`src/rtl/controller.sv`:
```
// Moore sequencer for an iterative multiply / multiply-accumulate datapath.
// It drives the init, load, count and mux-select strobes from the current state and does no arithmetic itself.
//
// state    | meaning
// ---------+---------------------------------------------------------------
// IDLE     | ready=1; waits for start
// WAIT_REL | start seen; waits for start to be released
// INIT     | clear T, R and the counter; load X
// MUL      | T <= T*X (s0, ld_t, mode=0)
// COEF     | C <= coefficient[counter] (s1, ld_c)
// MAC      | R <= R + T*C (s2, ld_r, mode=1)
// CHECK    | increment the counter; leave when lt=1
module controller (
  input  logic clk,
  input  logic rst,
  input  logic start,
  input  logic lt,
  output logic initt,
  output logic initr,
  output logic initc,
  output logic ready,
  output logic ld_c,
  output logic ld_x,
  output logic ld_r,
  output logic ld_t,
  output logic cnt,
  output logic s2,
  output logic s1,
  output logic s0,
  output logic mode
);

  localparam logic [2:0] IDLE     = 3'd0;
  localparam logic [2:0] WAIT_REL = 3'd1;
  localparam logic [2:0] INIT     = 3'd2;
  localparam logic [2:0] MUL      = 3'd3;
  localparam logic [2:0] COEF     = 3'd4;
  localparam logic [2:0] MAC      = 3'd5;
  localparam logic [2:0] CHECK    = 3'd6;

  // The initialiser gives a defined IDLE state at power-up even without a reset.
  logic [2:0] state = IDLE;
  logic [2:0] state_nxt;

  always_comb begin
    state_nxt = IDLE;
    case (state)
      IDLE:     state_nxt = start ? WAIT_REL : IDLE;
      WAIT_REL: state_nxt = start ? WAIT_REL : INIT;
      INIT:     state_nxt = MUL;
      MUL:      state_nxt = COEF;
      COEF:     state_nxt = MAC;
      MAC:      state_nxt = CHECK;
      CHECK:    state_nxt = lt ? IDLE : MUL;
      default:  state_nxt = IDLE;
    endcase
  end

  always_ff @(posedge clk) begin
    if (rst) state <= IDLE;
    else     state <= state_nxt;
  end

  always_comb begin
    initt = 1'b0;
    initr = 1'b0;
    initc = 1'b0;
    ready = 1'b0;
    ld_c  = 1'b0;
    ld_x  = 1'b0;
    ld_r  = 1'b0;
    ld_t  = 1'b0;
    cnt   = 1'b0;
    s2    = 1'b0;
    s1    = 1'b0;
    s0    = 1'b0;
    mode  = 1'b0;
    case (state)
      IDLE: ready = 1'b1;
      INIT: begin
        initt = 1'b1;
        initr = 1'b1;
        initc = 1'b1;
        ld_x  = 1'b1;
      end
      MUL: begin
        s0   = 1'b1;
        ld_t = 1'b1;
      end
      COEF: begin
        s1   = 1'b1;
        ld_c = 1'b1;
      end
      MAC: begin
        s2   = 1'b1;
        mode = 1'b1;
        ld_r = 1'b1;
      end
      CHECK: cnt = 1'b1;
      default: ;
    endcase
  end

endmodule

```
`config.mk`:
```
export PLATFORM = asap7
export DESIGN_NAME = controller
export DESIGN_NICKNAME = d
export VERILOG_FILES = /design/src/rtl/controller.sv
export SDC_FILE = /design/constraint.sdc
export NUM_CORES = 1
export LEC_CHECK = 0
export BUFFER_PORTS_ARGS = -buffer_cell BUFx2_ASAP7_75t_R
export CAP_MARGIN = 25
export CORE_AREA = 1 1 5.1 5.3
export CORNER = BC
export DETAILED_ROUTE_END_ITERATION = 10
export DIE_AREA = 0 0 6.1 6.3
export GPL_TIMING_DRIVEN = 0
export PLACE_DENSITY = 0.4
export SYNTH_ARGS = -nofsm -noshare
export SYNTH_HDL_FRONTEND = slang
export SYNTH_SLANG_ARGS = --single-unit
```
`constraint.sdc`:
```
# times in ps, capacitances in fF
create_clock -name clk -period 240 [get_ports clk]
set_input_delay 0 -clock clk [delete_from_list [all_inputs] [get_ports clk]]
set_output_delay 0 -clock clk [all_outputs]
set_load 2 [all_outputs]
```
==> flow_summary_export.csv, run 1 <==
group,metric,value,unit
layout,num_antenna_cells,0,
critical_path,r2r_setup_slack,119,ps
critical_path,start_kind,"register",
critical_path,crit_type,"reg -> out",
route,drt_iter0_markers,2,
critical_path,required,240,ps
logic_synthesis,ys_ff_latch,3,
timing,min_period,149.3,ps
timing,worst_slew_pin_slew,54.34,ps
die,start_util,0.1947,
clock_tree,path_clk_slew,7,ps
layout,final_net_count,57,
clock_tree,cts_tree,"done",
hold_path,min_to,"state[2]",
timing,final-hold-violation-count,0,
layout,area_growth,75.34,%
critical_path,critPathMaxFanout,8,
global_route,grt_start_max_net_pins,9,
die,die_area,38.43,um2
die,core_area,16.40,um2
timing,rsz0062_at_grt,"false",
layout,layout-drive-gt1-share,0.7692,
clock_tree,postCtsSetupBuffers,0,
logic_synthesis,synth.top_cell.area_share,0.2740,
logic_synthesis,avgSynthCellArea,0.1030,um2
layout,regArea,0.8748,um2
logic_synthesis,synthTopCellsByCount,"BUFx2, AND3x1, OA21x2",
clock_tree,clockBufferDepth,2,
global_route,grtUsageTotal,0.02806,
timing,setup_viol,0,
logic_synthesis,synth.cell_area,3.193,um2
timing,min_period_over_period,0.6221,
placement,gp_congestion,0.4573,
clock_tree,cts_root_buffer,"BUFx2",
critical_path,cp.arrival,149,ps
timing,slew_violations,0,
timing,max_freq,6698,MHz
die,die_y,6.300,um
route,dr.pass1.iters,2,
layout,largest_reg_flops,3,
job,cap_violations,0,
critical_path,rr_startpoint,"state[1]",
logic_synthesis,synthTopCellsByArea,"DFFHQNx1, BUFx2, AND3x1",
layout,multi_input_area,1.473,um2
critical_path,end_kind,"output port",
clock_tree,cts.sinks,3,
timing,skew,0.6512,ps
logic_synthesis,async_flop_share,0,
logic_synthesis,syn_nets,35,
hold_path,hold_path_class,"in -> reg",
clock_tree,post_cts_resize_count,0,
clock_tree,clock_latency,25,ps
clock_tree,cts_buffers,3,
logic_synthesis,synth_cell_type_count,11,
global_route,grt_pass1_wl,132,um
pwr,pwr_density_cell,12510,nW/um2
die,chipWidth,6.100,um
hold_path,hp-start,"rst",
placement,dp_worst_setup_slack,115.6,ps
critical_path,reg2regPathDepth,3,
layout,fillerInstances,96,
clock_tree,hold_buffers,1,
die,io_pins,17,
route,viasPerCell,3.829,
route,drc,0,
timing,hold_ws,5.486,ps
global_route,grt.overflow.total,0,
global_route,grt_pass1_vias,319,
pwr,ir_drop,0.002433,V
layout,max_flop_register,"state",
logic_synthesis,yosysSeqAreaShare,0.2740,
hold_path,holdPathStages,4,
route,ant_nets,0,
logic_synthesis,yosys_warnings,1,
pwr,power_leakage,3.480,nW
critical_path,r2r-end,"state[0]",
logic_synthesis,ys.flop_type,"DFFHQNx1",
layout,reg_top3,"state: 3 flops",
clock_tree,htreeDepth,1,
logic_synthesis,synth_most_common_cell,"BUFx2",
route,vias,314,
timing,fin_ws,90.71,ps
route,drt-wirelength-per-cell,0.9512,um
placement,io_buffers,16,
status,outcome,"complete, no violations",
logic_synthesis,synthCells,31,
die,row_count,15,
placement,hpwl,66,um
route,wirelength,78,um
logic_synthesis,yosys.area.top_type,"DFFHQNx1",
timing,slew_headroom,0.8302,
timing,finalSetupTns,0,ps
==> logic make-up (layout without fill, tap and decap cells) <==
logic type	Yosys count	in the layout	share of synthesized area
AOI/OAI and AO/OA	7	7	0.2374
and+or+nand+nor	8	8	0.2237
buffers and inverters	13	34	0.2648
DFF	3	3	0.2740
==> power by group <==
part / leakage, nW / total (mW) / switching [mW] / internal (mW)
registers: 0.487 / 0.0230 / 0.00250 / 0.0205
logic: 2.82 / 0.0155 / 0.00625 / 0.00926
clock network: 0.174 / 0.0316 / 0.00984 / 0.0217
==> worst max path at each step <==
stage | from | endpoint | slack [ps] | depth (start not counted)
6_report | state[1] | ld_x | 91 | 4
5_1_grt | state[1] | initt | 85 | 4
4_1_cts | state[1] | initt | 90 | 4
3_5_place_dp | state[1] | state[0] | 116 | 3
3_3_place_gp | state[1] | state[0] | 115 | 3
2_1_floorplan | state[1] | state[2] | 119 | 3
==> area by class of cell <==
cell class	instances	area share
Buffer	7	0.09115
Clock buffer	4	0.05208
Inverter	6	0.05990
Multi-Input combinational cell	15	0.2630
Sequential cell	3	0.1563
Tap cell	30	0.1563
Timing Repair Buffer	17	0.2214
==> stage by stage <==
step / utilization / power [mW] / instance area, um2 / instances
floorplan: - / 0.03344 / 3.193 / 31
global placement: 0.3191 / 0.03864 / 5.234 / 77
detailed placement: 0.3191 / 0.03867 / 5.234 / 77
CTS: 0.3413 / 0.07063 / 5.599 / 82
global route: 0.3413 / 0.07271 / 5.599 / 82
finish: 0.3413 / 0.07004 / 5.599 / 82
==> metal layers <==
metal / vias up / wire, um / track usage
M3: 23 / 32 / 0.04801
M1: 138 / - / -
M7: - / 0 / 0
M6: 0 / 0 / 0
M4: 6 / 10 / 0.01491
M2: 147 / 30 / 0.05708
M5: 0 / 4 / 0.01959
==> layout by cell type, fill, tap and decap left out <==
cell type,instances
DFFHQNx1,3
BUFx2,28
OR3x1,1
AND3x2,1
INVx2,2
AND2x2,1
INVx1,3
AND3x1,5
OA211x2,3
INVx4,1
OA21x2,4
==> critical path, stage by stage (launching register included) <==
cell      delay, ps
DFFHQNx1         55
INVx4            13
AND3x1           24
BUFx2            16
BUFx2            14
Note: power is estimated with default switching activity, not from simulation.
==> inputs of run 2 (changes only) <==
==> constraint.sdc (replaced) <==
# times in ps, capacitances in fF
create_clock -name clk -period 140 [get_ports clk]
set_input_delay 0 -clock clk [delete_from_list [all_inputs] [get_ports clk]]
set_output_delay 0 -clock clk [all_outputs]
set_load 2 [all_outputs]
==> run 2 against run 1 <==
  * Core utilization is 5.2 points higher
  * Largest cell class unchanged
  * Sequential power is 70% higher
  * Combinational power is 120% higher
  * Total power is 83% higher
  * Worst setup slack worse by 89 ps
==> flow_summary_export.csv, run 2 (same netlist as run 1, synthesis figures left out) <==
group,metric,value,unit
timing,rsz0062_at_grt,"true",
timing,slew_headroom,0.9078,
die,die_area,38.43,um2
critical_path,slowest_stage,"DFFHQNx2",
critical_path,cp.arrival,138,ps
die,chipWidth,6.100,um
layout,layout-drive-gt1-share,0.8772,
timing,max_freq,7228,MHz
die,core_area,16.40,um2
route,route.m3.wl,36,um
clock_tree,htreeDepth,1,
layout,largest_reg_flops,3,
timing,min_period,138.4,ps
layout,num_antenna_cells,0,
route,wl_m2,34,um
layout,max_flop_register,"state",
route,drc,0,
timing,slew_violations,0,
layout,multi_input_area,1.706,um2
clock_tree,path_clk_slew,7,ps
placement,hpwl,66,um
timing,fin_ws,1.644,ps
timing,min_period_over_period,0.9883,
critical_path,cpMostUsedCell,"BUFx2",
timing,setup_viol,0,
route,viasPerCell,3.862,
route,drt-wirelength-per-cell,1.000,um
layout,final_common_cell,"BUFx2",
die,die_y,6.300,um
die,start_util,0.1947,
route,vias,336,
timing,final-hold-violation-count,0,
die,io_pins,17,
timing,skew,0.6692,ps
status,outcome,"complete, no violations",
pwr,pwr_density_cell,19830,nW/um2
clock_tree,clock_latency,25,ps
placement,dp_worst_setup_slack,15.60,ps
layout,reg_top3,"state: 3 flops",
clock_tree,cts_tree,"done",
global_route,grt_pass1_vias,341,
job,cap_violations,0,
clock_tree,cts_buffers,3,
global_route,grt_pass1_wl,141,um
layout,stdcell_area,6.459,um2
layout,regArea,0.9185,um2
layout,area_growth,102.3,%
global_route,grtUsageTotal,0.02960,
timing,worst_slew_pin_slew,29.51,ps
route,ant_nets,0,
critical_path,required,140,ps
pwr,finalPower,0.1281,mW
global_route,grt_start_max_net_pins,7,
critical_path,cp_cell_sequence,"INVx4 -> AND3x2 -> BUFx2 -> BUFx2",
layout,final_net_count,62,
pwr,ir_drop,0.004174,V
critical_path,cpPeakStageDelay,50,ps
hold_path,hold_path_class,"in -> reg",
layout,final_cell_mix,"BUFx2, BUFx3, OA21x2",
die,row_count,15,
placement,post_dp_cell_area,5.234,um2
clock_tree,cts.sinks,3,
route,wl_m4,11,um
placement,gp_congestion,0.4573,
critical_path,r2r_setup_slack,11,ps
critical_path,critPathMaxFanout,4,
clock_tree,clockBufferDepth,2,
critical_path,start_kind,"register",
placement,io_buffers,16,
pwr,power_leakage,4.716,nW
critical_path,end_kind,"output port",
global_route,grt.overflow.total,0,
layout,fillerInstances,106,
route,wirelength,87,um
route,drt_iter0_markers,9,
critical_path,crit_type,"reg -> out",
clock_tree,cts_root_buffer,"BUFx2",
route,dr.pass1.iters,2,
-- run 2: cell count changes in the layout (fill, tap and decap cells not counted), moves of 2 or more --
| cell | previous run | this run |
|---|---|---|
| DFFHQNx1 | 3 | 0 |
| BUFx2 | 28 | 23 |
| BUFx3 | 0 | 9 |
| AND3x1 | 5 | 3 |
| DFFHQNx2 | 0 | 3 |
| AND3x4 | 0 | 2 |
-- run 2: worst max-delay path, delay by kind of cell, from the launching register on --
family                 cells  cell delay (ps)
DFF                        1               50
buffers and inverters      3               38
and+or+nand+nor            1               23
-- run 2: layer usage --
metal | GRT usage | part of all wire | vias to the layer above
M4 | 0.01491 | 0.13 | 9
M5 | 0.01959 | 0.046 | 0
M1 | - | - | 148
M7 | 0 | 0 | -
M3 | 0.05207 | 0.41 | 27
M2 | 0.06014 | 0.39 | 152
M6 | 0 | 0 | 0
-- run 2: through the flow --
step	setup TNS (ps)	instances	util	hold WS, ps
after global routing	-3.453	87	0.3938	7.708
after global placement	0	77	0.3191	21.01
after detailed placement	0	77	0.3191	21.13
final	0	87	0.3938	6.975
after floorplan	0	31	-	7.892
after CTS	-0.8332	85	0.3653	7.087
-- run 2: area by class of cell --
| cell class | instances | area share |
|---|---|---|
| Timing Repair Buffer | 23 | 0.2889 |
| Multi-Input combinational cell | 15 | 0.2641 |
| Sequential cell | 3 | 0.1422 |
| Tap cell | 30 | 0.1354 |
| Buffer | 6 | 0.06998 |
| Inverter | 6 | 0.05418 |
| Clock buffer | 4 | 0.04515 |
-- run 2: what timing repair did --
action,in CTS,in global routing
gates resized for setup,5,6
hold buffers,1,0
endpoints found under the setup margin,7,7
setup buffers,3,3
hold endpoints to repair,2,0
pin swaps,1,1
-- run 2: power breakdown --
part | internal, mW | switching, mW
clock network | 0.0372 | 0.0170
registers | 0.0356 | 0.00347
logic | 0.0212 | 0.0135
-- run 2: worst paths after layout --
kind,startpoint,endpoint,cells after the start
max reg2reg,state[1],state[0],4
min reg2reg,state[2],state[2],2
max,state[1],s0,4
min,rst,state[2],4
==> inputs of run 3 (changes only) <==
--- a/config.mk
+++ b/config.mk
@@ -7,12 +7,15 @@
 export LEC_CHECK = 0
 export BUFFER_PORTS_ARGS = -buffer_cell BUFx2_ASAP7_75t_R
 export CAP_MARGIN = 25
+export CELL_PAD_IN_SITES_DETAIL_PLACEMENT = 0
+export CELL_PAD_IN_SITES_GLOBAL_PLACEMENT = 1
 export CORE_AREA = 1 1 5.1 5.3
 export CORNER = BC
 export DETAILED_ROUTE_END_ITERATION = 10
 export DIE_AREA = 0 0 6.1 6.3
 export GPL_TIMING_DRIVEN = 0
-export PLACE_DENSITY = 0.4
+export MAX_ROUTING_LAYER = M5
+export PLACE_DENSITY = 0.54
 export SYNTH_ARGS = -nofsm -noshare
 export SYNTH_HDL_FRONTEND = slang
 export SYNTH_SLANG_ARGS = --single-unit
==> run 3 against run 2 <==
  * Sequential share of layout area decreased by 0.19 points
  * Worst setup slack worse by 0.98 ps
  * Largest cell class unchanged
  * Hold slack worse by 0.54 ps
  * First-iteration DRC count shrank 56%
  * Critical path type unchanged
  * Register-to-register slack improved by 3 ps
  * Largest power group unchanged
  * Non-clock buffer count is the same
  * Routed wire length up 4.6%
  * Clock skew increased by 0.19 ps
  * Global-route usage up 1.0 points
  * Total power up 1.9%
  * Critical path depth stayed put
  * Via count up 0.30%
==> flow_summary_export.csv, run 3 (same netlist as run 1, synthesis figures left out) <==
group,metric,value,unit
status,outcome,"complete, no violations",
critical_path,reg2regPathDepth,4,
clock_tree,cts.sinks,3,
critical_path,required,140,ps
hold_path,hold_path_class,"in -> reg",
global_route,grtUsageTotal,0.04002,
layout,multi_input_area,1.808,um2
pwr,finalPower,0.1305,mW
timing,rsz0062_at_grt,"true",
timing,slew_headroom,0.9108,
layout,regArea,0.9185,um2
route,drc,0,
layout,area_growth,105.0,%
route,viasPerCell,3.874,
timing,min_period_over_period,0.9953,
clock_tree,cts_root_buffer,"BUFx2",
layout,final_cell_mix,"BUFx2, BUFx3, OA21x2",
critical_path,end_kind,"output port",
timing,fin_ws,0.6637,ps
die,chipWidth,6.100,um
global_route,grt_pass1_wl,134,um
layout,largest_reg_flops,3,
critical_path,r2r-end,"state[1]",
die,start_util,0.1947,
die,core_area,16.40,um2
layout,max_flop_register,"state",
pwr,ir_drop,0.003581,V
pwr,pwr_density_cell,19930,nW/um2
clock_tree,path_clk_slew,7,ps
hold_path,hp-start,"rst",
clock_tree,cts_tree,"done",
timing,skew,0.8574,ps
critical_path,rr_startpoint,"state[1]",
pwr,p_comb_frac,0.276,
layout,final_util,0.3991,
layout,num_antenna_cells,0,
route,drt-wirelength-per-cell,1.046,um
timing,min_period,139.3,ps
route,wirelength,91,um
route,drt_iter0_markers,4,
placement,gp_congestion,0.4784,
timing,worst_slew_pin_slew,28.53,ps
die,die_area,38.43,um2
hold_path,min_to,"state[1]",
pwr,p_seq_frac,0.298,
critical_path,crit_type,"reg -> out",
placement,io_buffers,16,
layout,final_net_count,62,
pwr,switchingPower,0.03568,mW
critical_path,cp_cell_sequence,"BUFx6f -> AND3x4 -> BUFx2 -> BUFx3",
layout,final_common_cell,"BUFx2",
pwr,clkPwrFrac,0.425,
critical_path,r2r_setup_slack,14,ps
route,dr.pass1.iters,2,
layout,fillerInstances,98,
route,vias,337,
placement,hpwl,60.60,um
clock_tree,cts_buffers,3,
clock_tree,htreeDepth,1,
placement,dp_worst_setup_slack,15.42,ps
timing,max_freq,7177,MHz
critical_path,slowest_stage,"DFFHQNx2",
die,die_y,6.300,um
die,row_count,15,
route,ant_nets,0,
pwr,power_leakage,4.787,nW
global_route,grt_pass1_vias,340,
critical_path,crit_family,"flip-flops",
timing,setup_viol,0,
job,cap_violations,0,
pwr,swShare,0.2735,
hold_path,holdPathStages,4,
critical_path,start_kind,"register",
timing,slew_violations,0,
layout,reg_top3,"state: 3 flops",
critical_path,critPathBufInv,3,
critical_path,critPathMaxFanout,3,
critical_path,cpPeakStageDelay,49,ps
pwr,internal-power,0.09477,mW
clock_tree,clock_latency,26,ps
global_route,grt.overflow.total,0,
timing,final-hold-violation-count,0,
critical_path,cp.arrival,139,ps
layout,layout-drive-gt1-share,0.8772,
die,io_pins,17,
clock_tree,clockBufferDepth,2,
global_route,grt_start_max_net_pins,7,
[run 3: worst register-to-register path: stages, from the launching register on]
cell,delay [ps]
DFFHQNx2,49
BUFx6f,18
BUFx3,13
OA211x2,25
OA21x2,17
[run 3: how the worst max path moves through the flow]
| stage | from | cells after the start | to | slack, ps |
|---|---|---|---|---|
| after floorplan | state[1] | 3 | state[2] | 19 |
| after global placement | state[1] | 3 | state[0] | 13 |
| after detailed placement | state[1] | 3 | state[0] | 15 |
| after CTS | state[1] | 4 | s2 | 0.8 |
| after global routing | state[1] | 4 | s2 | -2 |
| final | state[1] | 4 | s2 | 0.7 |
[run 3: metrics by stage]
| step | std cells | area [um2] | TNS (ps) | hold WS, ps |
|---|---|---|---|---|
| floorplan | 31 | 3.193 | 0 | 7.892 |
| finish | 87 | 6.546 | 0 | 6.430 |
| CTS | 87 | 6.299 | 0 | 6.569 |
| global route | 87 | 6.546 | -3.467 | 7.070 |
| global placement | 77 | 5.234 | 0 | 21.37 |
| detailed placement | 77 | 5.234 | 0 | 21.19 |
[run 3: final cells by class]
| type | count | area share |
|---|---|---|
| plain buffers | 6 | 0.06682 |
| well taps | 30 | 0.1336 |
| flip-flops and latches | 3 | 0.1403 |
| clock buffers | 4 | 0.04454 |
| multi-input cells | 15 | 0.2762 |
| repair buffers | 23 | 0.2851 |
| inverters | 6 | 0.05345 |
[run 3: power by group through the flow]
stage                     registers (mW)  clock network (mW)  logic [mW]
after floorplan                   0.0395                   0      0.0178
after global placement            0.0403                   0      0.0263
after detailed placement          0.0401                   0      0.0262
after CTS                         0.0385              0.0558      0.0341
after global routing              0.0390              0.0579      0.0376
final                             0.0389              0.0555      0.0360
[run 3: what timing repair did]
action / in CTS / in global routing
gates resized for setup: 7 / 4
hold buffers: 1 / 0
setup buffers: 5 / 1
pin swaps: 0 / 1
endpoints found under the hold margin: 2 / 0
endpoints found under the setup margin: 7 / 7
[run 3: metal layers]
| layer | track usage | part of all wire | wire, um | up-vias |
|---|---|---|---|---|
| M1 | - | - | - | 148 |
| M5 | 0.03482 | 0.077 | 7 | 0 |
| M6 | - | 0 | 0 | 0 |
| M3 | 0.06021 | 0.48 | 44 | 21 |
| M2 | 0.05010 | 0.35 | 32 | 159 |
| M7 | - | 0 | 0 | - |
| M4 | 0.005734 | 0.077 | 7 | 9 |
